**config.mk**
```make
export PLATFORM = ihp-sg13g2
export DESIGN_NAME = fifo_bank_sequencer
export DESIGN_NICKNAME = d
export VERILOG_FILES = /design/src/rtl/fifo_bank_sequencer.sv
export SDC_FILE = /design/constraint.sdc
export NUM_CORES = 1
export LEC_CHECK = 0
export BUFFER_PORTS_ARGS = -buffer_cell sg13g2_buf_2
export CAP_MARGIN = 20
export CORE_ASPECT_RATIO = 1.25
export CORE_UTILIZATION = 40
export CTS_BUF_LIST = sg13g2_buf_2
export DETAILED_ROUTE_END_ITERATION = 7
export PLACE_DENSITY_LB_ADDON = 0.15
export SYNTH_ARGS = -nofsm -noshare
export SYNTH_HDL_FRONTEND = slang
export SYNTH_SLANG_ARGS = --single-unit
```
**constraint.sdc**
```tcl
create_clock -name WBs_CLK_i -period 2.42 [get_ports WBs_CLK_i]
set_input_delay 0.121 -clock WBs_CLK_i [delete_from_list [all_inputs] [get_ports WBs_CLK_i]]
set_output_delay 0.121 -clock WBs_CLK_i [all_outputs]
set_load 0.05 [all_outputs]
```
**src/rtl/fifo_bank_sequencer.sv**
```systemverilog
// fifo_bank_sequencer: walks a masked bank of FIFOs one at a time,
// flushing, filling with a known pattern, draining and checking each.
module fifo_bank_sequencer #(
  parameter int NUM_FIFO  = 8,
  parameter int DATAWIDTH = 16,
  parameter int DEPTH     = 512
) (
  input  logic                 WBs_CLK_i,
  input  logic                 WBs_RST_i,
  input  logic                 start_i,
  input  logic                 abort_i,
  input  logic [NUM_FIFO-1:0]  fifo_mask_i,
  input  logic [9:0]           burst_len_i,
  input  logic [NUM_FIFO-1:0]  full_i,
  input  logic [NUM_FIFO-1:0]  empty_i,
  input  logic [DATAWIDTH-1:0] rd_data_i,
  output logic [NUM_FIFO-1:0]  push_o,
  output logic [NUM_FIFO-1:0]  pop_o,
  output logic [NUM_FIFO-1:0]  flush_o,
  output logic [DATAWIDTH-1:0] push_data_o,
  output logic [2:0]           fifo_sel_o,
  output logic                 busy_o,
  output logic                 done_o,
  output logic                 error_o,
  output logic [1:0]           err_code_o,
  output logic [3:0]           pass_cnt_o
);

  localparam logic [2:0] S_IDLE   = 3'd0;
  localparam logic [2:0] S_NEXT   = 3'd1;
  localparam logic [2:0] S_FLUSH  = 3'd2;
  localparam logic [2:0] S_SETTLE = 3'd3;
  localparam logic [2:0] S_FILL   = 3'd4;
  localparam logic [2:0] S_DRAIN  = 3'd5;
  localparam logic [2:0] S_CHECK  = 3'd6;
  localparam logic [2:0] S_DONE   = 3'd7;

  localparam logic [10:0] MAX_LEN = 11'(DEPTH);

  logic [2:0]          state_q, state_d;
  logic [2:0]          sel_q, sel_d;
  logic [3:0]          srch_q, srch_d;
  logic [NUM_FIFO-1:0] mask_q, mask_d;
  logic [9:0]          len_q, len_d;
  logic [9:0]          idx_q, idx_d;
  logic                settle_q, settle_d;
  logic [1:0]          err_q, err_d;
  logic [3:0]          pass_q, pass_d;

  logic [NUM_FIFO-1:0]  sel_oh;
  logic                 full_sel;
  logic                 empty_sel;
  logic                 nxt_found;
  logic [2:0]           nxt_sel;
  logic [9:0]           len_sat;
  logic [9:0]           idx_inc;
  logic [DATAWIDTH-1:0] exp_word;
  logic                 cmp_en;
  logic                 bad;
  logic                 do_push;
  logic                 do_pop;
  logic [3:0]           pass_inc;

  function automatic logic [DATAWIDTH-1:0] pat(
    input logic [2:0] s,
    input logic [9:0] i
  );
    logic [15:0] p;
    p = {s, 3'b000, i};
    return DATAWIDTH'(p);
  endfunction

  assign sel_oh    = NUM_FIFO'(1) << sel_q;
  assign full_sel  = |(full_i & sel_oh);
  assign empty_sel = |(empty_i & sel_oh);
  assign idx_inc   = idx_q + 10'd1;
  assign len_sat   = ({1'b0, burst_len_i} > MAX_LEN) ? MAX_LEN[9:0] : burst_len_i;
  assign pass_inc  = (pass_q == 4'hF) ? pass_q : pass_q + 4'd1;

  // Read data trails each pop by one cycle, so check the previous word.
  assign exp_word = pat(sel_q, idx_q - 10'd1);
  assign cmp_en   = ((state_q == S_DRAIN) && (idx_q != 10'd0)) ||
                    (state_q == S_CHECK);
  assign bad      = cmp_en && (rd_data_i != exp_word);
  assign do_push  = (state_q == S_FILL) && !full_sel;
  assign do_pop   = (state_q == S_DRAIN) && !bad && !empty_sel;

  // Strobes are gated by abort in the same cycle.
  assign push_o      = (do_push && !abort_i) ? sel_oh : '0;
  assign pop_o       = (do_pop && !abort_i) ? sel_oh : '0;
  assign flush_o     = ((state_q == S_FLUSH) && !abort_i) ? sel_oh : '0;
  assign push_data_o = pat(sel_q, idx_q);
  assign fifo_sel_o  = sel_q;
  // busy drops as done pulses, so an empty pass is busy for one cycle.
  assign busy_o      = (state_q != S_IDLE) && (state_q != S_DONE);
  assign done_o      = (state_q == S_DONE) && !abort_i;
  assign error_o     = |err_q;
  assign err_code_o  = err_q;
  assign pass_cnt_o  = pass_q;

  // Lowest masked FIFO at or above the search index.
  always_comb begin
    nxt_found = 1'b0;
    nxt_sel   = 3'd0;
    for (int i = NUM_FIFO - 1; i >= 0; i--) begin
      if (mask_q[i] && (4'(i) >= srch_q)) begin
        nxt_found = 1'b1;
        nxt_sel   = 3'(i);
      end
    end
  end

  // Pass sequencing and error capture.
  always_comb begin
    state_d  = state_q;
    sel_d    = sel_q;
    srch_d   = srch_q;
    mask_d   = mask_q;
    len_d    = len_q;
    idx_d    = idx_q;
    settle_d = settle_q;
    err_d    = err_q;
    pass_d   = pass_q;
    unique case (state_q)
      S_IDLE: begin
        if (start_i) begin
          mask_d  = fifo_mask_i;
          len_d   = len_sat;
          err_d   = 2'd0;
          pass_d  = 4'd0;
          srch_d  = 4'd0;
          state_d = S_NEXT;
        end
      end
      S_NEXT: begin
        if (nxt_found) begin
          sel_d   = nxt_sel;
          state_d = S_FLUSH;
        end else begin
          state_d = S_DONE;
        end
      end
      S_FLUSH: begin
        settle_d = 1'b0;
        state_d  = S_SETTLE;
      end
      S_SETTLE: begin
        settle_d = 1'b1;
        idx_d    = 10'd0;
        if (settle_q) begin
          if (len_q == 10'd0) begin
            pass_d  = pass_inc;
            srch_d  = {1'b0, sel_q} + 4'd1;
            state_d = S_NEXT;
          end else begin
            state_d = S_FILL;
          end
        end
      end
      S_FILL: begin
        if (full_sel) begin
          err_d   = 2'd1;
          state_d = S_DONE;
        end else if (idx_inc == len_q) begin
          idx_d   = 10'd0;
          state_d = S_DRAIN;
        end else begin
          idx_d = idx_inc;
        end
      end
      S_DRAIN: begin
        if (bad) begin
          err_d   = 2'd3;
          state_d = S_DONE;
        end else if (empty_sel) begin
          err_d   = 2'd2;
          state_d = S_DONE;
        end else begin
          idx_d = idx_inc;
          if (idx_inc == len_q) state_d = S_CHECK;
        end
      end
      S_CHECK: begin
        if (bad) begin
          err_d   = 2'd3;
          state_d = S_DONE;
        end else begin
          pass_d  = pass_inc;
          srch_d  = {1'b0, sel_q} + 4'd1;
          state_d = S_NEXT;
        end
      end
      S_DONE: begin
        state_d = S_IDLE;
      end
    endcase
    if (abort_i && (state_q != S_IDLE)) begin
      state_d = S_IDLE;
      err_d   = err_q;
      pass_d  = pass_q;
    end
  end

  // State registers with synchronous reset.
  always_ff @(posedge WBs_CLK_i) begin
    if (WBs_RST_i) begin
      state_q  <= S_IDLE;
      sel_q    <= 3'd0;
      srch_q   <= 4'd0;
      mask_q   <= '0;
      len_q    <= 10'd0;
      idx_q    <= 10'd0;
      settle_q <= 1'b0;
      err_q    <= 2'd0;
      pass_q   <= 4'd0;
    end else begin
      state_q  <= state_d;
      sel_q    <= sel_d;
      srch_q   <= srch_d;
      mask_q   <= mask_d;
      len_q    <= len_d;
      idx_q    <= idx_d;
      settle_q <= settle_d;
      err_q    <= err_d;
      pass_q   <= pass_d;
    end
  end

endmodule

```
* Word-level counts from Yosys, hierarchy flattened
Cells that the tools add are included.
** Operators by class
- Equality and inequality tests :: 23
- $lt $le $gt $ge :: 9
- Bitwise gates (word level) :: 3
- Add/subtract/negate cells :: 4
- Shift operators :: 1
- Reductions and logical operators :: 43
- Mux-type cells :: 53
** Operator list (number)
- $mux W3 :: 18
- $mux W10 :: 5
- $mux W4 :: 8
- $pmux W10 S3 :: 1
- $mux W8 :: 3
- $pmux W3 S8 :: 1
- $pmux W4 S3 :: 2
- $logic_and A1 B1 Y1 :: 19
- $ne A2 B2 Y1 const B :: 9
- $and A8 B8 Y8 :: 2
- $ge A3 B4 Y1 const A :: 4
- $ne A16 B16 Y1 :: 1
- $reduce_or A8 Y1 :: 2
- $eq A3 B3 Y1 const B :: 4
- $reduce_and A6 Y1 :: 2
- $add A10 B1 Y10 const B :: 1
- $eq A10 B10 Y1 :: 1
- $gt A10 B10 Y1 const B :: 1
- $logic_not A10 Y1 :: 1
- $mux W2 :: 5
- $reduce_bool A10 Y1 :: 1
- $sub A10 B1 Y10 const B :: 1
- $reduce_bool A3 Y1 :: 3
- $ge A1 B4 Y1 const A :: 2
- other kinds (23) :: 39
** Storage, ports and cells
- Output and inout bits :: 52
- Bits in registers :: 45
- Input port bits :: 54

* Logic depth before layout (Yosys ltp)
Gate-level depths: netlist (run 1).
- Word-level depth :: 12
- Depth in mapped cells :: 12

* Worst setup path after synthesis (run 1)
No wires, ideal clock.
- Path type :: register -> output
- From :: register idx_q[2]
- To :: output port pop_o[0]
- Stages on the path, launching flop included :: 12
- Slack :: -0.005 ns
- Buffers on the path :: 3
- Arrival :: 2.304 ns
- Data required time :: 2.299 ns
- Cells stage by stage :: dfrbpq_1 > buf_16 > or4_1 > buf_4 > nor4_2 > xnor2_1 > or4_2 > a21oi_2 > o21ai_1 > nand2b_1 > buf_1 > nor4_1
** On the way
- Cells in the longest elaborated chain, start to end :: 9
** RTL lines
- from (decl) :: RTL line 45 : logic [9:0] idx_q, idx_d;
- from (signal assigned) :: RTL line 222 : idx_q <= idx_d;
- parallel branches: the longest is 3 deep, another holds $sub A10 B1 Y10
- $logic_and A1 B1 Y1 (*) :: RTL line 84 : assign bad = cmp_en && (rd_data_i != exp_word);
- $logic_not A1 Y1 (*) :: RTL line 86 : assign do_pop = (state_q == S_DRAIN) && !bad && !empty_sel;
- $logic_and A1 B1 Y1 (*) (2 in series) :: RTL line 86
- $logic_and A1 B1 Y1 (*) :: RTL line 90 : assign pop_o = (do_pop && !abort_i) ? sel_oh : '0;
- $mux W8 (*) :: RTL line 90
- to (decl) :: RTL line 18 : output logic [NUM_FIFO-1:0] pop_o,
Mark *: on every way between the ends.

* Worst setup path in the final report (run 1)
- From :: register idx_q[0]
- To :: output port pop_o[0]
The elaborated chain is that of the path after synthesis.

==> metrics.cfg, run 1 <==
[run_status]
status=finished clean

[timing]
hold_viol_final=0
max_freq_mhz=448
setup_violations=0
max_slew_margin=0.849
fin_hold_ws_ns=0.0397
final.min_clock_period_ns=2.23
min_period_over_period=0.922
timing.final.ws_setup_ns=0.188
rsz0062_at_grt=false
fin_setup_tns_ns=0
maxSlewViolCount=0
worst_clock_skew_ns=0.00821
tightest_slew_ns=0.378
drv_fanout=0

[clock_network]
cts_max_path_buffers=2
h-tree-depth=3
ctsRootBufferMaster=buf_2
ctsResizeCount=0
clk_latency_ns=0.27
clock-sinks=45
clk_pin_slew_ns=0.07
cts_tree=built
cts_buffers=9

[worst_setup_path]
startpoint=idx_q[0]$_SDFFE_PP0P_
arrival_ns=2.11
reg2reg_from=idx_q[0]$_SDFFE_PP0P_
critical_path_class=reg -> out
crit_end=pop_o[0]
cp.required_ns=2.30
crit_cells=10
reg2reg_depth=11
start_kind=register
path_delay_family=simple AND/OR/NAND/NOR gates
endpoint_kind=output pin
critPathBufInv=2
reg2reg_to=idx_q[7]$_SDFFE_PP0P_
r2r_setup_slack_ns=0.38
crit_path_max_fanout=8
crit_chain=or4_1, xnor2_1, nand4_1, or4_2, a21oi_2, o21ai_1, nand2b_1, buf_4, nor4_2, buf_2
slowest_stage=or4_1
worst_path_largest_cell_delay_ns=0.30

[synthesis]
synth_largest_area_cell=dfrbpq_1
ys_ff_latch=45
synth_area_leaders=dfrbpq_1, nand2_1, a21oi_1
avgSynthCellArea_sq_um=13.5
ys_types=40
yosys_warnings=1
synth_top_area_frac=0.323
synth_seq_area_share=0.323
synthCells=506
ys.flop_type=dfrbpq_1
synth_area_sq_mm=0.00681

[power]
power_uw=2440
leakagePower_uw=0.556
p_clk_frac=0.099
power_frac_comb=0.419
seqPwrFrac=0.482
switching_share=0.346
peakVddDrop_uv=7240
power.switching_uw=844
intPower_uw=1590
p_per_area_mw_per_mm2=296

[drt]
routed-via-count=3867
routed_wl_mm=15.4
drc=0
ant_nets=0
via_per_inst=5.73
post_drt_wl_per_cell_um=22.8
drtIter0Drc=138
drtPass1Iterations=4

[global_route]
grt_pass1_wl_mm=24.2
grt_max_degree=9
grt_pass1_vias=3834
gr-usage-all-layers=0.0757
antenna_found_initial=0
overflow=0

[place]
pre_cts_ws_ns=0.284
placed_area_sq_mm=0.00785
place_congestion=0.497
dp_hpwl_mm=12.7
io_buffer_count=102

[worst_hold_path]
hold_class=in -> reg
worstHoldPathCells=3

[die]
die_area_sq_mm=0.0275
fp.dieW_um=152
die_h_um=181
pin_count=106
core_area_sq_mm=0.0167
rows=38
initial_core_util=0.408
taps=0

[run]
maxCapViolCount=0

[final_layout]
num_antenna_cells=0
drive_gt1_frac=0.190
final_area_sq_mm=0.00824
area_growth_pct=21.0
final_nets=728

## cell usage after synthesis, drive strengths merged (4+ instances only)
cell type and number:
dfrbpq 45, mux2 12, nor4 15, nand3b 15, xnor2 12, nor2b 14, and3 4, and2 9
a221oi 5, nor2 43, nand3 10, buf 51, nand4 6, or4 7, a21o 14, inv 21
nand2b 16, a22oi 8, or2 11, or3 4, nand2 59, nor3 30, a21oi 49, o21ai 29
xor2 10
## how the worst min path moves through the flow
stage / start / to / slack [ns]
6_report: burst_len_i[4] / len_q[4]$_SDFFE_PP0P_ / 0.04
5_1_grt: burst_len_i[4] / len_q[4]$_SDFFE_PP0P_ / 0.007
4_1_cts: fifo_mask_i[2] / mask_q[2]$_SDFFE_PP0P_ / 0.009
3_5_place_dp: fifo_mask_i[0] / mask_q[0]$_SDFFE_PP0P_ / 0.30
3_3_place_gp: fifo_mask_i[0] / mask_q[0]$_SDFFE_PP0P_ / 0.29
2_1_floorplan: fifo_mask_i[0] / mask_q[0]$_SDFFE_PP0P_ / 0.23
## layer usage
metal / vias to the layer above / GRT usage / routed length, um
Metal5: - / 0 / 9
Metal3: 63 / 0.108 / 6150
Metal1: 2053 / - / -
Metal4: 2 / 0 / 281
Metal2: 1749 / 0.207 / 8970
## area by class of cell
class | instances | area, sq um
Tie cell | 48 | 348
Clock inverter | 3 | 16.3
Sequential cell | 45 | 2200
Inverter | 21 | 114
Fill cell | 1044 | 8440
Clock buffer | 9 | 81.6
Timing Repair Buffer | 162 | 1510
Multi-Input combinational cell | 387 | 3960
## cell usage in the layout (no fill, tap or decap), types with 4 or more instances in the layout
cell / n
a21o_1: 13
a21oi_1: 47
a221oi_1: 5
a22oi_1: 8
and2_1: 9
and3_1: 4
buf_1: 43
buf_2: 111
dfrbpq_1: 45
dlygate4sd3_1: 16
inv_1: 24
mux2_1: 12
nand2_1: 59
nand2b_1: 16
nand3_1: 10
nand3b_1: 15
nand4_1: 6
nor2_1: 41
nor2b_1: 14
nor3_1: 27
nor4_1: 12
o21ai_1: 29
or2_1: 7
or2_2: 4
or3_1: 4
or4_1: 6
tiehi: 45
xnor2_1: 12
xor2_1: 10
## cell families after synthesis
family	count (synthesis)	synth area share
AOI/OAI and AO/OA	105	0.155
xor gates and xnor gates	22	0.0469
buffers and inverters	72	0.0943
DFF	45	0.323
muxes	14	0.0431
other	2	0.00213
and+or+nand+nor	246	0.335
## repair_timing
| item | in CTS | in global routing |
|---|---|---|
| hold buffers | 7 | 9 |
| endpoints found under the hold margin | 7 | 9 |
| setup buffers | 1 | 2 |
| endpoints found under the setup margin | 3 | 8 |
| pin swaps | 0 | 2 |
## power by group through the flow
stage	registers [uW]	logic [uW]	clock network, uW
2_1_floorplan	1200	756	0
3_3_place_gp	1190	992	0
3_5_place_dp	1200	997	0
4_1_cts	1180	1010	251
5_1_grt	1180	1140	282
6_report	1180	1020	241
## flip-flops by register name, summed over array words and instances, names as in the netlist
name,flops
settle_q,1
len_q,10
srch_q,4
pass_cnt_o,4
fifo_sel_o,3
err_code_o,2
mask_q,8
idx_q,10
state_q,3
## stage by stage
step	util	std cells
floorplan	-	552
global placement	0.471	644
detailed placement	0.471	644
CTS	0.484	664
global route	0.494	675
finish	0.494	675
## worst register-to-register path, stage by stage (launching register included)
cell and delay [ns]:
dfrbpq_1 0.26, buf_1 0.18, nand3_1 0.19, nor3_2 0.23, or3_1 0.15, nand4_1 0.11, and4_1 0.15, nand2b_1 0.10
a21o_1 0.16, buf_1 0.16, nor4_1 0.15, a21o_1 0.10
(Power assumes the default switching activity.)
==> run 2: changes to the inputs <==
clock period = 2.6 ns   (was 2.42 ns; I/O delays follow)
==> metrics.cfg, run 2 (synthesized netlist as in run 1, its figures left out) <==
[power]
leakagePower_uw=0.565  ; was 0.556 uW
peakVddDrop_uv=2730  ; was 7240 uV
power_uw=2250  ; was 2440 uW
p_per_area_mw_per_mm2=281  ; was 296 mW/mm^2

[worst_hold_path]
worstHoldPathCells=3  ; unchanged
min_from=fifo_mask_i[1]  ; was burst_len_i[4]
holdPathEnd=mask_q[1]$_SDFFE_PP0P_  ; was len_q[4]$_SDFFE_PP0P_
hold_class=in -> reg  ; unchanged

[clock_network]
ctsRootBufferMaster=buf_2  ; unchanged
clk_latency_ns=0.27  ; about the same
cts_tree=built  ; unchanged
clock-sinks=45  ; unchanged
cts_buffers=9  ; unchanged
clk_pin_slew_ns=0.07  ; about the same
cts_setup_buffers=0  ; was 1
h-tree-depth=3  ; unchanged
cts_max_path_buffers=2  ; unchanged

[drt]
via_per_inst=5.75  ; was 5.73
routed_wl_mm=15.1  ; was 15.4 mm
ant_nets=0  ; unchanged
post_drt_wl_per_cell_um=23.0  ; was 22.8 um
drc=0  ; unchanged
drtIter0Drc=203  ; was 138
drtPass1Iterations=6  ; was 4
routed-via-count=3769  ; was 3867

[timing]
fin_setup_tns_ns=0  ; unchanged
final.min_clock_period_ns=2.39
hold_viol_final=0  ; unchanged
maxSlewViolCount=0  ; unchanged
max_slew_margin=0.783  ; was 0.849
max_freq_mhz=419
worst_clock_skew_ns=0.0137  ; was 0.00821 ns
drv_fanout=0  ; unchanged
rsz0062_at_grt=false  ; unchanged
setup_violations=0  ; unchanged
fin_hold_ws_ns=0.0286  ; was 0.0397 ns
tightest_slew_ns=0.544  ; was 0.378 ns
min_period_over_period=0.918

[final_layout]
multi_input_area_sq_mm=0.00396  ; about the same
layout_common_cells=buf_2, nand2_1, a21oi_1  ; unchanged
drive_gt1_frac=0.194  ; was 0.190
num_antenna_cells=0  ; unchanged
final_nets=709  ; was 728
seqCellArea_sq_mm=0.00220  ; unchanged
layout_commonest_cell=buf_2  ; unchanged
num-fill-cells=1061  ; was 1044
area_growth_pct=17.4  ; was 21.0%
top_regs=idx_q x10, len_q x10, mask_q x8  ; unchanged

[die]
fp.dieW_um=152  ; unchanged
core_area_sq_mm=0.0167  ; unchanged
taps=0  ; unchanged
pin_count=106  ; unchanged
die_h_um=181  ; unchanged
rows=38  ; unchanged
die_area_sq_mm=0.0275  ; unchanged
initial_core_util=0.408  ; unchanged

[place]
io_buffer_count=102  ; unchanged
dp_hpwl_mm=12.4  ; was 12.7 mm
place_congestion=0.498  ; was 0.497

[global_route]
grt_max_degree=9  ; unchanged
gr-usage-all-layers=0.0751  ; was 0.0757
antenna_found_initial=0  ; unchanged
grt_pass1_vias=3779  ; was 3834
grt_pass1_wl_mm=24.0  ; was 24.2 mm
overflow=0  ; unchanged

[worst_setup_path]
cp.required_ns=2.47  ; was 2.30 ns
reg2reg_to=idx_q[1]$_SDFFE_PP0P_  ; was idx_q[7]$_SDFFE_PP0P_
reg2reg_from=idx_q[1]$_SDFFE_PP0P_  ; was idx_q[0]$_SDFFE_PP0P_
r2r_setup_slack_ns=0.45  ; was 0.38 ns
critical_path_class=reg -> out  ; unchanged
reg2reg_depth=10  ; was 11
start_kind=register  ; unchanged
crit_path_max_fanout=8  ; unchanged
arrival_ns=2.26  ; was 2.11 ns
endpoint_kind=output pin  ; unchanged

[run_status]
status=finished clean  ; unchanged

[run]
maxCapViolCount=0  ; unchanged

[run 2: cell types whose count changed in the layout (fill, tap and decap cells not counted), sizes merged]
| cell | before | now |
|---|---|---|
| dlygate4sd3 | 16 | 6 |
| buf | 155 | 146 |
[run 2: worst max-delay path, stage by stage (launching register included)]
cell and delay, ns:
dfrbpq_1 0.25, or4_1 0.31, nor4_2 0.23, xnor2_1 0.11
or4_2 0.26, a21oi_2 0.15, o21ai_1 0.15, nand2b_2 0.21
nor4_1 0.14, buf_2 0.19
[run 2: report_power, final]
part / switching (uW) / total [uW] / internal [uW]
Combinational: 563 / 920 / 356
Sequential: 62.6 / 1100 / 1040
Clock: 157 / 229 / 72.2
[run 2: through the flow]
| stage | cell area (sq um) | util | std cells | worst slack (ns) |
|---|---|---|---|---|
| 4_1_cts | 7900 | 0.473 | 650 | 0.121 |
| 6_report | 8000 | 0.480 | 656 | 0.212 |
| 5_1_grt | 8000 | 0.480 | 656 | 0.0151 |
| 3_3_place_gp | 7800 | 0.467 | 638 | 0.488 |
| 3_5_place_dp | 7800 | 0.467 | 638 | 0.448 |
| 2_1_floorplan | 7150 | - | 552 | 0.166 |
[run 2: layout make-up]
cell class / instances / area share
multi-input combinational: 387 / 0.495
clock inverter: 3 / 0.00204
tie: 48 / 0.0435
inverter: 21 / 0.0143
sequential: 45 / 0.276
clock buffer: 9 / 0.0102
timing repair buffer: 143 / 0.160
[run 2: timing repair]
item | CTS | global route
endpoints found under the setup margin | 0 | 4
hold buffers | 0 | 6
resized for setup | 0 | 1
endpoints found under the hold margin | 0 | 6
[run 2: worst max-delay path by stage]
stage	endpoint	start	cells after the start	slack, ns
global route	pop_o[0]	idx_q[1]$_SDFFE_PP0P_	9	0.02
detailed placement	pop_o[0]	idx_q[0]$_SDFFE_PP0P_	9	0.45
CTS	pop_o[0]	idx_q[0]$_SDFFE_PP0P_	9	0.12
floorplan	pop_o[0]	idx_q[2]$_SDFFE_PP0P_	11	0.17
global placement	pop_o[0]	idx_q[0]$_SDFFE_PP0P_	9	0.49
finish	pop_o[0]	idx_q[1]$_SDFFE_PP0P_	9	0.21
[run 2: routing by layer]
| metal | up-vias | wire length (um) | global-route usage |
|---|---|---|---|
| Metal5 | - | 24 | 0 |
| Metal4 | 2 | 429 | 0 |
| Metal3 | 90 | 6170 | 0.109 |
| Metal2 | 1664 | 8470 | 0.203 |
| Metal1 | 2013 | - | - |
==> run 3: changes to the inputs <==
RECOVER_POWER = 25   (was not set)
==> metrics.cfg, run 3 (synthesized netlist as in run 1, its figures left out) <==
[run_status]
status=finished clean  ; unchanged

[clock_network]
clock-sinks=45  ; unchanged
h-tree-depth=3  ; unchanged
cts_setup_buffers=0  ; unchanged
clk_pin_slew_ns=0.07  ; about the same
ctsRootBufferMaster=buf_2  ; unchanged
cts_buffers=9  ; unchanged
cts_max_path_buffers=2  ; unchanged
cts_tree=built  ; unchanged
clk_latency_ns=0.27  ; about the same

[worst_setup_path]
critical_path_class=reg -> out  ; unchanged
arrival_ns=2.26  ; about the same
crit_path_max_fanout=8  ; unchanged
slowest_stage=or4_1  ; unchanged
crit_chain=or4_1, nor4_2, xnor2_1, or4_2, a21oi_2, o21ai_1, nand2b_2, nor4_1, buf_2  ; unchanged
reg2reg_depth=10  ; unchanged
worst_path_largest_cell_delay_ns=0.31  ; about the same
start_kind=register  ; unchanged
reg2reg_from=idx_q[1]$_SDFFE_PP0P_  ; unchanged
r2r_setup_slack_ns=0.46  ; was 0.45 ns
endpoint_kind=output pin  ; unchanged
reg2reg_to=idx_q[1]$_SDFFE_PP0P_  ; unchanged
cp.required_ns=2.47  ; about the same

[drt]
routed-via-count=3772  ; was 3769
ant_nets=0  ; unchanged
drc=0  ; unchanged
drtIter0Drc=194  ; was 203
routed_wl_mm=15.0  ; was 15.1 mm
via_per_inst=5.75  ; about the same
drtPass1Iterations=6  ; unchanged
post_drt_wl_per_cell_um=22.9  ; was 23.0 um

[final_layout]
final_area_sq_mm=0.00797  ; was 0.00800 sq mm
area_growth_pct=16.9  ; was 17.4%
fin_cells=656  ; unchanged
utilization=0.477  ; was 0.480
num_antenna_cells=0  ; unchanged
layout_common_cells=buf_2, nand2_1, buf_1  ; was buf_2, nand2_1, a21oi_1
top_regs=idx_q x10, len_q x10, mask_q x8  ; unchanged
layout_commonest_cell=buf_2  ; unchanged
drive_gt1_frac=0.163  ; was 0.194
final_nets=709  ; unchanged

[place]
io_buffer_count=102  ; unchanged
dp_hpwl_mm=12.4  ; unchanged
placed_area_sq_mm=0.00780  ; unchanged
pre_cts_ws_ns=0.448  ; unchanged
place_inst=638  ; unchanged
place_congestion=0.498  ; unchanged

[power]
power_frac_comb=0.407  ; was 0.409
switching_share=0.348  ; about the same
peakVddDrop_uv=2740  ; was 2730 uV
intPower_uw=1460  ; was 1470 uW
leakagePower_uw=0.564  ; was 0.565 uW
p_clk_frac=0.103  ; was 0.102
power.switching_uw=783  ; about the same
p_per_area_mw_per_mm2=282  ; was 281 mW/mm^2
seqPwrFrac=0.490  ; was 0.489

[timing]
max_freq_mhz=418  ; was 419 MHz
rsz0062_at_grt=false  ; unchanged
tightest_slew_ns=0.546  ; was 0.544 ns
min_period_over_period=0.920  ; was 0.918
hold_viol_final=0  ; unchanged
drv_fanout=0  ; unchanged
maxSlewViolCount=0  ; unchanged
worst_clock_skew_ns=0.0144  ; was 0.0137 ns
final.min_clock_period_ns=2.39  ; about the same
timing.final.ws_setup_ns=0.209  ; was 0.212 ns
fin_setup_tns_ns=0  ; unchanged
max_slew_margin=0.782  ; was 0.783
setup_violations=0  ; unchanged

[die]
initial_core_util=0.408  ; unchanged
rows=38  ; unchanged
core_area_sq_mm=0.0167  ; unchanged
taps=0  ; unchanged
fp.dieW_um=152  ; unchanged
die_area_sq_mm=0.0275  ; unchanged
die_h_um=181  ; unchanged
pin_count=106  ; unchanged

[global_route]
antenna_found_initial=0  ; unchanged
grt_pass1_vias=3779  ; unchanged
overflow=0  ; unchanged
grt_max_degree=9  ; unchanged
gr-usage-all-layers=0.0751  ; unchanged
grt_pass1_wl_mm=24.0  ; unchanged

[worst_hold_path]
holdPathEnd=mask_q[1]$_SDFFE_PP0P_  ; unchanged
hold_class=in -> reg  ; unchanged
min_from=fifo_mask_i[1]  ; unchanged
worstHoldPathCells=3  ; unchanged

[run]
maxCapViolCount=0  ; unchanged

run 3: changes by cell type in the layout (fill, tap and decap cells not counted):
| cell | change |
|---|---|
| buf_1 | +20 |
| buf_2 | -20 |
run 3: area by class of cell:
class / count / area, sq um
Clock inverter: 3 / 16.3
Multi-Input combinational cell: 387 / 3960
Inverter: 21 / 114
Sequential cell: 45 / 2200
Tie cell: 48 / 348
Clock buffer: 9 / 81.6
Timing Repair Buffer: 143 / 1240
Fill cell: 1076 / 8720
run 3: power groups by stage:
stage / Clock [uW] / Combinational (uW) / Sequential, uW
finish: 230 / 915 / 1100
global route: 273 / 1020 / 1110
CTS: 241 / 910 / 1100
detailed placement: 0 / 906 / 1120
global placement: 0 / 901 / 1120
floorplan: 0 / 703 / 1110
run 3: timing repair:
item                                    4_1_cts  5_1_grt
endpoints found under the setup margin        0        4
hold buffers                                  0        6
hold endpoints to repair                      0        6
gates resized for setup                       0        1
run 3: how the worst max path moves through the flow:
stage / start / to / slack, ns / cells past startpoint
6_report: idx_q[1]$_SDFFE_PP0P_ / pop_o[0] / 0.21 / 9
5_1_grt: idx_q[1]$_SDFFE_PP0P_ / pop_o[0] / 0.02 / 9
4_1_cts: idx_q[0]$_SDFFE_PP0P_ / pop_o[0] / 0.12 / 9
3_5_place_dp: idx_q[0]$_SDFFE_PP0P_ / pop_o[0] / 0.45 / 9
3_3_place_gp: idx_q[0]$_SDFFE_PP0P_ / pop_o[0] / 0.49 / 9
2_1_floorplan: idx_q[2]$_SDFFE_PP0P_ / pop_o[0] / 0.17 / 11
run 3: metal layers:
| metal | routed length [um] | GRT usage | vias to the layer above |
|---|---|---|---|
| Metal1 | - | - | 2015 |
| Metal4 | 388 | 0 | 0 |
| Metal2 | 8490 | 0.203 | 1669 |
| Metal3 | 6170 | 0.109 | 88 |
| Metal5 | 0 | 0 | - |
run 3: critical path, delay by kind of cell, from the launching register on:
family | cells | cell delay [ns]
flops | 1 | 0.25
xor+xnor | 1 | 0.11
simple gates | 5 | 1.15
compound gates | 2 | 0.30
buf+inv | 1 | 0.19
run 3: through the flow:
stage / hold WS [ns] / power, uW
CTS: 0.00769 / 2250
global route: 0.000494 / 2400
detailed placement: 0.294 / 2030
global placement: 0.294 / 2020
floorplan: 0.236 / 1820
finish: 0.0250 / 2250
